`src/rtl/memory_unit_param.sv`:
```
`timescale 1ns/1ps
// memory_unit_param: DEPTH x DATA_W word store behind one command port.
// An FSM sequences read, write and bulk-clear commands and publishes its
// state on the state output.
//
// Handshake: a command is taken on a rising edge where req_valid and
// req_ready are both high. req_ready is high only in IDLE and outside reset.
// The master must hold req_cmd/req_addr/req_wdata stable while req_valid is
// high. Inputs are ignored at all other times. done pulses once per accepted
// command. rsp_valid pulses once per read completion.
module memory_unit_param #(
   parameter int DATA_W = 8,
   parameter int ADDR_W = 3,
   parameter int DEPTH  = 2 ** ADDR_W
) (
   input  logic              clk,
   input  logic              rst,
   input  logic              req_valid,
   input  logic [1:0]        req_cmd,
   input  logic [ADDR_W-1:0] req_addr,
   input  logic [DATA_W-1:0] req_wdata,
   output logic              req_ready,
   output logic              rsp_valid,
   output logic [DATA_W-1:0] rsp_data,
   output logic              done,
   output logic              err,
   output logic [1:0]        state
);

   typedef enum logic [1:0] {
      ST_IDLE  = 2'b00,
      ST_WRITE = 2'b01,
      ST_READ  = 2'b10,
      ST_CLEAR = 2'b11
   } state_t;

   localparam logic [1:0] CMD_READ  = 2'b00;
   localparam logic [1:0] CMD_WRITE = 2'b01;
   localparam logic [1:0] CMD_CLEAR = 2'b10;

   // DEPTH can equal 2**ADDR_W, so the range compare needs one extra bit.
   localparam logic [ADDR_W:0]   DEPTH_W  = (ADDR_W + 1)'(DEPTH);
   localparam logic [ADDR_W-1:0] CNT_LAST = ADDR_W'(DEPTH - 1);

   state_t              state_q;
   logic [ADDR_W-1:0]   addr_q;
   logic [DATA_W-1:0]   wdata_q;
   logic [ADDR_W-1:0]   cnt_q;
   logic                rsp_valid_q;
   logic [DATA_W-1:0]   rsp_data_q;
   logic                done_q;
   logic                err_q;
   logic                nop_q;

   logic [DATA_W-1:0]   mem_q [DEPTH];

   logic                accept;
   logic                addr_ok;
   logic [DATA_W-1:0]   rd_word;
   logic                mem_we_d;
   logic [ADDR_W-1:0]   mem_waddr_d;
   logic [DATA_W-1:0]   mem_wdata_d;

   assign req_ready = (state_q == ST_IDLE) && !rst;
   assign accept    = req_valid && req_ready;
   assign addr_ok   = ({1'b0, addr_q} < DEPTH_W);

   // Out-of-range reads return zero rather than touching the array.
   assign rd_word   = addr_ok ? mem_q[addr_q] : '0;

   assign rsp_valid = rsp_valid_q;
   assign rsp_data  = rsp_data_q;
   assign done      = done_q;
   assign err       = err_q;
   assign state     = state_q;

   // Select the single memory write performed on the next edge, if any.
   always_comb begin
      mem_we_d    = 1'b0;
      mem_waddr_d = addr_q;
      mem_wdata_d = wdata_q;
      if (state_q == ST_WRITE && addr_ok) begin
         mem_we_d = 1'b1;
      end else if (state_q == ST_CLEAR) begin
         mem_we_d    = 1'b1;
         mem_waddr_d = cnt_q;
         mem_wdata_d = '0;
      end
   end

   // Storage array; not reset, but reset blocks any pending write or clear.
   always_ff @(posedge clk) begin
      if (!rst && mem_we_d) begin
         mem_q[mem_waddr_d] <= mem_wdata_d;
      end
   end

   // Command FSM with registered response pulses.
   always_ff @(posedge clk) begin
      if (rst) begin
         state_q     <= ST_IDLE;
         addr_q      <= '0;
         wdata_q     <= '0;
         cnt_q       <= '0;
         rsp_valid_q <= 1'b0;
         rsp_data_q  <= '0;
         done_q      <= 1'b0;
         err_q       <= 1'b0;
         nop_q       <= 1'b0;
      end else begin
         // A NOP accepted last edge completes on this edge.
         rsp_valid_q <= 1'b0;
         done_q      <= nop_q;
         err_q       <= 1'b0;
         nop_q       <= 1'b0;
         case (state_q)
            ST_IDLE: begin
               if (accept) begin
                  addr_q  <= req_addr;
                  wdata_q <= req_wdata;
                  case (req_cmd)
                     CMD_READ:  state_q <= ST_READ;
                     CMD_WRITE: state_q <= ST_WRITE;
                     CMD_CLEAR: begin
                        state_q <= ST_CLEAR;
                        cnt_q   <= '0;
                     end
                     default:   nop_q <= 1'b1;
                  endcase
               end
            end
            ST_WRITE: begin
               done_q  <= 1'b1;
               err_q   <= !addr_ok;
               state_q <= ST_IDLE;
            end
            ST_READ: begin
               rsp_data_q  <= rd_word;
               rsp_valid_q <= 1'b1;
               done_q      <= 1'b1;
               err_q       <= !addr_ok;
               state_q     <= ST_IDLE;
            end
            ST_CLEAR: begin
               if (cnt_q == CNT_LAST) begin
                  cnt_q   <= '0;
                  done_q  <= 1'b1;
                  state_q <= ST_IDLE;
               end else begin
                  cnt_q <= cnt_q + 1'b1;
               end
            end
            default: state_q <= ST_IDLE;
         endcase
      end
   end

endmodule
```
`config.mk`:
```
export PLATFORM = asap7
export DESIGN_NAME = memory_unit_param
export DESIGN_NICKNAME = d
export VERILOG_FILES = /design/src/rtl/memory_unit_param.sv
export SDC_FILE = /design/constraint.sdc
export NUM_CORES = 1
export LEC_CHECK = 0
export BUFFER_PORTS_ARGS = -buffer_cell BUFx2_ASAP7_75t_R
export CAP_MARGIN = 10
export CORE_MARGIN = 1.5
export CORE_UTILIZATION = 45
export CORNER = TC
export DETAILED_ROUTE_END_ITERATION = 10
export GPL_TIMING_DRIVEN = 0
export HOLD_SLACK_MARGIN = 5.0
export PLACE_DENSITY = 0.7
export SLEW_MARGIN = 20
export SYNTH_ARGS = -nofsm -noshare
export SYNTH_HDL_FRONTEND = slang
export SYNTH_SLANG_ARGS = --single-unit
export TNS_END_PERCENT = 20
```
`constraint.sdc`:
```
# times in ps, capacitances in fF
create_clock -name clk -period 464 [get_ports clk]
set_input_delay 23.2 -clock clk [delete_from_list [all_inputs] [get_ports clk]]
set_output_delay 23.2 -clock clk [all_outputs]
set_load 3 [all_outputs]
```
Word-level counts from Yosys, hierarchy flattened
Memory sizes are Yosys's and may differ from the RTL's. A register that Yosys moved wholly into a read port is not among the register bits.
Cells that the tools add are included.
{"block": "word_totals", "ff_bits": 19, "ramBits": 64, "inputBits": 16, "output_inout_bits": 14, "elab_cells": 54, "mem_count": 1}
{"block": "classes", "add_sub_neg": 1, "n_eq_ne": 10, "muxes": 20, "bitwise": 2, "n_reduce_logical": 13}
{"name": "mem_q", "words": 8, "width": 8, "read_ports": 1, "rd_clocked_by_memory_dff": 1, "write_ports": 1, "line_no": "55", "text": "logic [DATA_W-1:0] mem_q [DEPTH];"}
{"operator": "8-bit 2-to-1 mux", "count": 2}
{"operator": "3-bit 2-to-1 mux", "count": 5}
{"operator": "2-bit one-hot mux with 3 select lines", "count": 2}
{"operator": "1-bit 2-to-1 mux", "count": 7}
{"operator": "2-bit equality test, second input constant", "count": 3}
{"operator": "3-bit one-hot mux with 2 select lines", "count": 1}
{"operator": "3-bit AND reduction", "count": 2}
{"operator": "3-bit OR reduction", "count": 2}
{"operator": "2-bit by 1-bit equality test with 1-bit output, second input constant", "count": 2}
{"operator": "2-bit logical NOT", "count": 2}
{"operator": "2-bit 2-to-1 mux", "count": 2}
{"operator": "2-bit by 1-bit inequality test with 1-bit output, second input constant", "count": 2}
{"operator": "4-bit by 1-bit inequality test with 1-bit output, second input constant", "count": 1}
{"operator": "3-bit by 1-bit adder with 3-bit output, second input constant", "count": 1}
{"operator": "3-bit equality test, second input constant", "count": 1}
{"operator": "1-bit logical AND", "count": 3}
{"operator": "2-bit inequality test, second input constant", "count": 1}
{"operator": "1-bit inverter", "count": 2}
{"operator": "1-bit one-hot mux with 2 select lines", "count": 1}
{"operator": "2-bit AND reduction", "count": 1}
{"operator": "2-bit nonzero test", "count": 1}
{"operator": "2-bit OR reduction", "count": 1}
{"operator": "1-bit logical NOT", "count": 1}

Logic depth before layout (Yosys ltp)
Gate-level depths: netlist (run 1).
{"block": "depth", "word_depth": 6, "ltp_mapped": 8, "depth_no_buf": 5}

Least setup slack after synthesis (run 1)
OpenSTA, ideal clock, no wires.
{"block": "synth_timing", "kind": "reg-to-reg", "from": "register state_q[0] (netlist: state[0])", "to": "memory mem_q[0][5]", "setup_ps": 18.9, "t_arrival_ps": 236.3, "required_time_ps": 445.1, "path_slack_ps": 208.7, "path_stages_with_launch": 9, "n_path_buf": 3, "synth_period_minus_slack_ps": 255.3, "path_cell_list": "DFFHQNx1 > BUFx6f > OA211x2 > AOI21x1 > OR3x1 > BUFx3 > BUFx6f > NAND2x1 > OA21x2"}
{"block": "synth_between", "elab_chain_len": 6, "word_cells_on_any_way": 11, "cone_classes": "eq/ne: 2; mux: 8; reduce/logical: 1"}
{"item": "start, declared", "line_no": "45", "text": "state_t state_q;"}
{"item": "start signal, assigned", "line_no": "101", "text": "state_q <= ST_IDLE;"}
{"item": "start signal, assigned", "line_no": "122", "text": "CMD_READ: state_q <= ST_READ;"}
{"item": "start signal, assigned", "line_no": "123", "text": "CMD_WRITE: state_q <= ST_WRITE;"}
{"item": "2-bit equality test", "line_no": "84", "text": "end else if (state_q == ST_CLEAR) begin"}
{"item": "1-bit 2-to-1 mux", "line_no": "84"}
{"item": "1-bit 2-to-1 mux", "line_no": "82", "text": "if (state_q == ST_WRITE && addr_ok) begin"}
{"item": "1-bit logical AND", "line_no": "93", "text": "if (!rst && mem_we_d) begin"}
{"item": "1-bit 2-to-1 mux", "line_no": "93"}
{"item": "1-bit 2-to-1 mux (not written as such)", "line_no": "94", "text": "mem_q[mem_waddr_d] <= mem_wdata_d;"}
{"item": "end, declared", "line_no": "55"}
Several ways; a longest one is shown, not always the timed one.

Worst setup path in the final report (run 1)
{"block": "layout_timing", "from": "register state_q[0] (netlist: state[0])", "to": "register wdata_q[0]"}
{"block": "layout_between", "elab_chain_len": 4}
{"item": "2-bit logical NOT (*)", "line_no": "64, 116"}
{"item": "1-bit logical AND", "line_no": "64", "text": "assign req_ready = (state_q == ST_IDLE) && !rst;"}
{"item": "1-bit logical AND", "line_no": "65", "text": "assign accept = req_valid && req_ready;"}
{"item": "2-bit AND reduction (no source line) (*)"}
{"item": "end signal, assigned", "line_no": "120", "text": "wdata_q <= req_wdata;"}
{"item": "end, declared", "line_no": "47", "text": "logic [DATA_W-1:0] wdata_q;"}
Every way passes the cells marked *; elsewhere a longest branch is shown, timed or not.
A chain may end at the register's enable or synchronous reset.

==> flow_summary.yaml, run 1 <==
layout:
  syn_to_final_growth_pct: 13.5
  nets: 570
  stdcell_area_um2: 71.2
  layout-drive-gt1-share_pct: 43.4
  diodes: 0
grt:
  grt_max_degree: 13
  grt_pass1_vias: 3977
  gr-usage-all-layers_pct: 7.06
  grt_first_pass_wirelength_um: 1930
  grt-ovfl-total: 0
placed_design:
  port_buffers: 27
  place_area_um2: 67.2
  gp_congestion: 0.558
  hpwl_um: 876
route:
  vias: 4253
  drt_iter0_drc: 74
  wl_um: 1220
  antenna_left: 0
  vias_per_cell: 6.61
  first_pass_iters: 3
  remaining_drc_errors: 0
  wl_per_cell_um: 1.90
run_status:
  status: "finished, final reports clean"
timing:
  drv_slew: 0
  min_period_ps: 274
  setup_viol: 0
  hold_viol: 0
  skew_ps: 4.25
  tightest_slew_ps: 79.1
  fin_crit_sh_pct: 59.1
  fin_tns_setup_ps: 0
  relSlewSlack_pct: 75.3
  max_freq_ghz: 3.65
  rsz0062_at_grt: "false"
worst_setup_path:
  endpoint_kind: "flip-flop"
  r2r_slack_ps: 190
  cp.required_ps: 518
  worstPathArrival_ps: 328
  start_kind: "flip-flop"
  crit_type: "reg2reg"
  cp_max_fo: 10
synth:
  synth.net_count: 495
  synthMostInstantiatedCell: "NAND2x1"
  synth.area.top_cells: "DFFHQNx1 (42%), NAND2x1 (14%), OA21x2 (12%)"
  synth_top_cell_area_share_pct: 42.3
  yosysTopAreaCell: "DFFHQNx1"
  ys_seq_elements: 91
  synth.top_cells.by_count: "NAND2x1 (103), DFFHQNx1 (91), OA21x2 (74)"
  yosysSeqAreaShare_pct: 42.3
  syn_inst: 479
  avgSynthCellArea_um2: 0.131
  yosysWarningCount: 1
  synth_ff_type: "DFFHQNx1"
  syn_area_um2: 62.8
  synthArstFlopShare_pct: 0
  ys_types: 28
power_and_ir_drop:
  comb_power_share_pct: 23.1
  clkPwrFrac_pct: 22.4
  switchingPower_mw: 0.143
  seqPwrFrac_pct: 54.5
  netSwitchingFraction_pct: 27.4
  power_leakage_nw: 63.9
  peakVddDrop_mv: 2.63
  p_int_mw: 0.378
  cellPowerDensity_nw_per_um2: 7310
run:
  maxCapViolations: 0
floorplan:
  die_y_um: 14.8
  start_util_pct: 45.9
  std_cell_rows: 43
  coreArea_um2: 137
  dieArea_um2: 219
  die_w_um: 14.8
  pin_count: 30
clocking:
  clock_latency_ps: 65
  cts_htree_levels: 3
  cts_setup_buffers: 0
  clkSinkCount: 91
  cts_tree: "done"
  clkSlewWorstSetupHoldPaths_ps: 24
  cts_root_buf: "BUFx4"
  numCtsBuffers: 9
  cts_resized: 0
  clock_path_buffers: 2
hold_path:
  hold_class: "in2reg"
-- state kept, by name (all words and copies together) (netlist names) --
name	count
state	2
mem_q	64
addr_q	3
rsp_valid	1
cnt_q	3
done	1
rsp_data	8
wdata_q	8
nop_q	1
-- power groups by stage --
| stage | sequential, mW | clock, mW | combinational [mW] |
|---|---|---|---|
| 2_1_floorplan | 0.291 | 0 | 0.0977 |
| 3_3_place_gp | 0.293 | 0 | 0.114 |
| 3_5_place_dp | 0.293 | 0 | 0.114 |
| 4_1_cts | 0.284 | 0.118 | 0.120 |
| 5_1_grt | 0.286 | 0.126 | 0.126 |
| 6_report | 0.284 | 0.116 | 0.120 |
-- layer usage --
| layer | track usage (%) | wire length (µm) |
|---|---|---|
| M2 | 15.9 | 486 |
| M3 | 14.3 | 596 |
| M4 | 1.61 | 93 |
| M5 | 2.58 | 45 |
| M6 | 0 | 0 |
| M7 | 0 | 0 |
-- worst max-delay path: stages, from the launching register on --
cell and delay (ps):
DFFHQNx1 65, BUFx6f 30, NAND2x1 26, OR3x1 27, BUFx3 32, BUFx3 36
OA21x2 26, BUFx2 17
-- cell usage in the layout, fill, tap and decap left out, types with 5 or more instances in the layout --
| cell | instances |
|---|---|
| NAND2x1 | 103 |
| DFFHQNx1 | 91 |
| BUFx2 | 77 |
| OA21x2 | 74 |
| INVx1 | 50 |
| OA211x2 | 41 |
| BUFx6f | 16 |
| AO21x1 | 16 |
| OR4x1 | 13 |
| NOR2x1 | 12 |
| BUFx4 | 9 |
| OR3x1 | 8 |
| OAI21x1 | 8 |
| BUFx3 | 7 |
| AND3x1 | 6 |
| AND2x2 | 5 |
| AOI21x1 | 5 |
-- stage by stage --
stage | util (%) | cells | worst slack [ps] | power, mW | hold slack (ps)
5_1_grt | 52.1 | 643 | 180 | 0.538 | 5.51
3_5_place_dp | 49.2 | 592 | 189 | 0.407 | 48.4
3_3_place_gp | 49.2 | 592 | 190 | 0.406 | 48.3
6_report | 52.1 | 643 | 190 | 0.521 | 8.52
4_1_cts | 52.1 | 643 | 190 | 0.522 | 7.06
2_1_floorplan | - | 479 | 209 | 0.389 | 25.1
-- cell families after synthesis --
family,after synthesis,share of synthesized area (%)
other,1,0.0697
flip-flops,91,42.3
buffers and inverters,85,9.92
AND/OR/NAND/NOR,153,21.9
XOR/XNOR,1,0.256
AO/OA/AOI/OAI,148,25.6
-- final cells by class --
cell class,count,area (µm²)
buffer,33,3.91
clock buffer,14,1.28
fill,706,65.4
inverter,52,2.32
multi-input combinational,302,30.0
sequential,91,26.5
tap,86,2.51
tie,1,0.0437
timing repair buffer,64,4.67
-- final timing paths --
| kind | start | endpoint | depth (start not counted) |
|---|---|---|---|
| min reg2reg | nop_q$_SDFF_PP0_ | done$_SDFF_PP0_ | 1 |
| min | req_valid | state[1]$_SDFFE_PP0P_ | 5 |
| max reg2reg | state[0]$_SDFFE_PP0P_ | wdata_q[0]$_SDFFE_PP0P_ | 7 |
| max | state[0]$_SDFFE_PP0P_ | wdata_q[0]$_SDFFE_PP0P_ | 7 |
-- what timing repair did --
action | in CTS | in global routing
hold buffers | 37 | 0
endpoints found under the setup margin | 0 | 0
endpoints found under the hold margin | 14 | 0
(Power assumes the default switching activity.)
==> run 2, diff against run 1 <==
- PLACE_DENSITY: 0.7 -> 0.72
- clock period: 464 -> 250 ps (I/O delays scaled with it)
==> run 2 against run 1 <==
The flow now finishes with violations (negative setup slack). Register-to-register slack worse by 200 ps. Via count grew 4.1%. Critical path type unchanged. Clock power is 140% higher. Combinational power grew 95%. Utilization is 3.7 points higher. Critical path depth is 1 higher. Power increased by 100%. Global-route usage grew 0.35 points. Die area unchanged. Cell count increased by 4.2%. Wire length up 4.0%. Non-clock buffer count grew 26.
==> flow_summary.yaml, run 2 (same netlist as run 1, synthesis figures left out) <==
worst_setup_path:
  worstPathArrival_ps: 318
  r2r_start: "state[1]$_SDFFE_PP0P_"
  start_kind: "flip-flop"
  r2r_cells: 8
  worstReg2RegEnd: "mem_q[6][6]$_DFFE_PP_"
  crit_type: "reg2reg"
  cp_max_fo: 5
  cp.required_ps: 304
  endpoint_kind: "flip-flop"
  r2r_slack_ps: -14
clocking:
  numCtsBuffers: 9
  clkSinkCount: 91
  cts_root_buf: "BUFx4"
  clock_latency_ps: 67
  clock_path_buffers: 2
  cts_htree_levels: 3
  cts_tree: "done"
  clkSlewWorstSetupHoldPaths_ps: 25
hold_path:
  holdPathStages: 4
  hold_class: "in2reg"
  hp-start: "rst"
  hold_end: "cnt_q[1]$_SDFFE_PP0P_"
grt:
  grt_pass1_vias: 4048
  grt_first_pass_wirelength_um: 2000
  gr-usage-all-layers_pct: 7.41
  grt-ovfl-total: 0
  grt_max_degree: 17
layout:
  layout_commonest_cell: "NAND2x1"
  syn_to_final_growth_pct: 21.5
  nets: 596
  largest-register: "mem_q"
  layout.cells.non_filler: 670
  layout-drive-gt1-share_pct: 48.1
  final_cell_mix: "NAND2x1 (92), DFFHQNx1 (90), BUFx2 (77)"
  diodes: 0
  nFillCells: 684
  largest_register_ff_count: 64
power_and_ir_drop:
  peakVddDrop_mv: 4.11
  cellPowerDensity_nw_per_um2: 13700
  power_leakage_nw: 75.0
timing:
  max_freq_ghz: 3.78
  setup_viol: 44
  fin_crit_sh_pct: 106
  tightest_slew_ps: 85.2
  fin_tns_setup_ps: -302
  final.setup.worst_slack_ps: -14.4
  rsz0062_at_grt: "true"
  skew_ps: 4.26
  relSlewSlack_pct: 73.4
  drv_slew: 0
  min_period_ps: 264
  hold_viol: 0
route:
  first_pass_iters: 5
  wl_m2_um: 485
  wl_um: 1270
  drt_iter0_drc: 112
  antenna_left: 0
  remaining_drc_errors: 0
  vias_per_cell: 6.61
  top_layer_used: "M5"
  wl_per_cell_um: 1.90
  dr_wl_m4_um: 126
  vias: 4427
  wl_m3_um: 637
placed_design:
  hpwl_um: 872
  gp_congestion: 0.543
  place_inst: 592
  port_buffers: 27
floorplan:
  dieArea_um2: 219
  die_y_um: 14.8
  coreArea_um2: 137
  die_w_um: 14.8
  start_util_pct: 45.9
  pin_count: 30
  std_cell_rows: 43
run_status:
  violations: "negative setup slack"
  status: "finished with violations"
run:
  maxCapViolations: 0
## run 2: cell types whose count changed in the layout (fill, tap and decap cells not counted), sizes merged
cell | before | now
BUF | 111 | 136
INV | 52 | 54
## run 2: cell type report
| type | instances | area [µm²] | share of cell area, % |
|---|---|---|---|
| Tie cell | 1 | 0.0437 | 0.0574 |
| Timing Repair Buffer | 91 | 7.49 | 9.83 |
| Inverter | 52 | 2.32 | 3.04 |
| Multi-Input combinational cell | 302 | 30.7 | 40.2 |
| Clock inverter | 2 | 0.175 | 0.229 |
| Tap cell | 86 | 2.51 | 3.29 |
| Buffer | 32 | 4.77 | 6.25 |
| Clock buffer | 13 | 1.75 | 2.29 |
| Sequential cell | 91 | 26.6 | 34.8 |
## run 2: timing repair
action | 4_1_cts | 5_1_grt
pin swaps | 4 | 9
gates resized for setup | 23 | 14
endpoints found under the hold margin | 18 | 0
hold buffers | 42 | 0
endpoints found under the setup margin | 38 | 70
gates cloned | 3 | 3
setup buffers | 10 | 6
## run 2: how the worst max path moves through the flow
stage / to / slack (ps) / start
2_1_floorplan: mem_q[5][7]$_DFFE_PP_ / -3 / state[0]$_SDFFE_PP0P_
3_3_place_gp: mem_q[0][5]$_DFFE_PP_ / -18 / state[0]$_SDFFE_PP0P_
3_5_place_dp: mem_q[5][6]$_DFFE_PP_ / -18 / state[0]$_SDFFE_PP0P_
4_1_cts: mem_q[4][7]$_DFFE_PP_ / -14 / state[0]$_SDFFE_PP0P_
5_1_grt: mem_q[6][4]$_DFFE_PP_ / -20 / state[1]$_SDFFE_PP0P_
6_report: mem_q[6][6]$_DFFE_PP_ / -14 / state[1]$_SDFFE_PP0P_
## run 2: where the power goes
| part | switching [mW] | internal [mW] | total (mW) |
|---|---|---|---|
| Combinational | 0.0983 | 0.135 | 0.234 |
| Sequential | 0.0415 | 0.489 | 0.531 |
| Clock | 0.143 | 0.137 | 0.280 |
## run 2: per-layer routing
metal,up-vias,GRT usage (%)
M1,1790,-
M2,2388,16.6
M3,221,14.9
M4,28,2.84
M5,0,1.71
M6,0,0
M7,-,0
## run 2: per-stage QoR
step                power, mW  worst slack (ps)  util [%]  hold WS, ps  area, µm²
CTS                      1.04             -13.6      54.8         6.44       74.9
global placement        0.756             -18.0      49.4         38.5       67.5
floorplan               0.722             -3.41         -         14.4       63.1
finish                   1.04             -14.4      55.8         8.36       76.3
global route             1.07             -19.7      55.8         5.76       76.3
detailed placement      0.757             -18.0      49.4         38.2       67.5
## run 2: critical path, stage by stage, from the launching register on
cell and delay (ps):
DFFHQNx1 62, BUFx6f 27, OR4x1 34, OA21x2 20, OR3x1 32, BUFx6f 24
BUFx12f 20, NAND2x2 8, OA21x2 22
==> run 3, diff against run 2 <==
- PLACE_DENSITY: 0.72 -> 0.77
==> run 3 against run 2 <==
The run still ends with negative setup slack unresolved. Sequential power hardly changed. Combinational power hardly changed. Power down 3.1%. Wire length increased by 3.5%. Global-route usage up 0.094 points. Die area unchanged. Largest cell class unchanged. Highest routed layer unchanged.
==> flow_summary.yaml, run 3 (same netlist as run 1, synthesis figures left out) <==
run_status:
  status: "finished with violations"
  violations: "negative setup slack"
worst_setup_path:
  cp.buffers_inverters: 3
  worstPathArrival_ps: 319
  cp_slowest_stage_delay_ps: 67
  critPathMostFrequentCell: "BUFx6f"
  crit_type: "reg2reg"
  cp_top_family: "buffers and inverters"
  start_kind: "flip-flop"
  cp.required_ps: 303
  endpoint_kind: "flip-flop"
  crit_chain: "BUFx6f > NOR2x2 > OR3x1 > AO21x1 > BUFx6f > BUFx6f > NAND2x1 > OA21x2"
  cp_max_fo: 7
  slowest_stage: "DFFHQNx1"
placed_design:
  place_inst: 592
  port_buffers: 27
  place_ws_ps: -22.7
  gp_congestion: 0.542
  place_area_um2: 67.5
  hpwl_um: 871
layout:
  largest-register: "mem_q"
  layout.cells.non_filler: 676
  nets: 602
  layout_commonest_cell: "NAND2x1"
  stdcell_area_um2: 76.5
  diodes: 0
  largest_register_ff_count: 64
  syn_to_final_growth_pct: 21.9
  final_cell_mix: "NAND2x1 (92), DFFHQNx1 (88), BUFx2 (80)"
  nFillCells: 641
  layout-drive-gt1-share_pct: 49.2
timing:
  setup_viol: 40
  drv_slew: 0
  fin_crit_sh_pct: 106
  skew_ps: 3.86
  tightest_slew_ps: 77.9
  rsz0062_at_grt: "true"
  relSlewSlack_pct: 75.7
  min_period_ps: 266
  final.setup.worst_slack_ps: -15.5
  hold_viol: 0
  worst_hold_slack_ps: 9.14
  max_freq_ghz: 3.77
grt:
  grt_pass1_vias: 4139
  grt_max_degree: 20
  grt-ovfl-total: 0
  gr-usage-all-layers_pct: 7.50
  grt_first_pass_wirelength_um: 2040
power_and_ir_drop:
  cellPowerDensity_nw_per_um2: 13200
  power_mw: 1.01
  power_leakage_nw: 75.5
  peakVddDrop_mv: 3.45
clocking:
  cts_root_buf: "BUFx4"
  cts_tree: "done"
  clkSinkCount: 91
  clock_path_buffers: 2
  clkSlewWorstSetupHoldPaths_ps: 24
  cts_htree_levels: 3
  numCtsBuffers: 9
  clock_latency_ps: 65
hold_path:
  hold_class: "in2reg"
route:
  wl_per_cell_um: 1.95
  antenna_left: 0
  vias_per_cell: 6.59
  first_pass_iters: 3
  wl_um: 1320
  remaining_drc_errors: 0
  drt_iter0_drc: 89
  vias: 4452
floorplan:
  die_y_um: 14.8
  std_cell_rows: 43
  dieArea_um2: 219
  die_w_um: 14.8
  coreArea_um2: 137
  start_util_pct: 45.9
  pin_count: 30
run:
  maxCapViolations: 0
[run 3: cell types whose count changed in the layout (fill, tap and decap cells not counted), sizes merged]
cell	before	now
BUF	136	143
INV	54	53
[run 3: what timing repair did]
item                                    4_1_cts  5_1_grt
gates resized for setup                      16       19
setup buffers                                 7       13
hold endpoints to repair                     17        0
pin swaps                                     3       10
endpoints found under the setup margin       41       72
hold buffers                                 44        0
gates cloned                                  2        4
[run 3: final cells by class]
| cell class | instances | area, µm² | area share, % |
|---|---|---|---|
| Buffer | 32 | 4.94 | 6.46 |
| Clock buffer | 14 | 1.55 | 2.02 |
| Clock inverter | 1 | 0.0729 | 0.0953 |
| Inverter | 52 | 2.33 | 3.05 |
| Multi-Input combinational cell | 302 | 30.6 | 40.0 |
| Sequential cell | 91 | 26.6 | 34.7 |
| Tap cell | 86 | 2.51 | 3.28 |
| Tie cell | 1 | 0.0437 | 0.0572 |
| Timing Repair Buffer | 97 | 7.87 | 10.3 |
[run 3: worst paths after layout]
| path | startpoint | slack, ps | depth (start not counted) | to |
|---|---|---|---|---|
| max reg2reg | state[0]$_SDFFE_PP0P_ | -16 | 8 | mem_q[5][5]$_DFFE_PP_ |
| min reg2reg | nop_q$_SDFF_PP0_ | 47 | 1 | done$_SDFF_PP0_ |
| min | rst | 9 | 5 | addr_q[2]$_SDFFE_PP0P_ |
| max | state[0]$_SDFFE_PP0P_ | -16 | 8 | mem_q[5][5]$_DFFE_PP_ |
[run 3: worst register-to-register path, stage by stage (launching register included)]
cell and delay, ps:
DFFHQNx1 67, BUFx6f 28, NOR2x2 17, OR3x1 35
AO21x1 29, BUFx6f 23, BUFx6f 21, NAND2x1 11
OA21x2 23
[run 3: where the power goes]
part / total, mW / internal [mW] / switching (mW)
clock: 0.247 / 0.112 / 0.136
sequential: 0.530 / 0.489 / 0.0408
combinational: 0.234 / 0.136 / 0.0979
total: 1.01 / 0.737 / 0.275
[run 3: per-stage QoR]
stage               utilization, %  TNS [ps]
detailed placement            49.4      -414
floorplan                        -     -23.7
finish                        56.0      -347
CTS                           54.2      -169
global placement              49.4      -315
global route                  56.0      -660
[run 3: per-layer routing]
layer  GRT usage (%)  routed length (µm)  vias up
M3              14.9                 658      215
M7                 0                   0        -
M4              2.69                 121       31
M2              16.9                 502     2404
M1                 -                   -     1802
M6                 0                   0        0
M5              2.11                  33        0
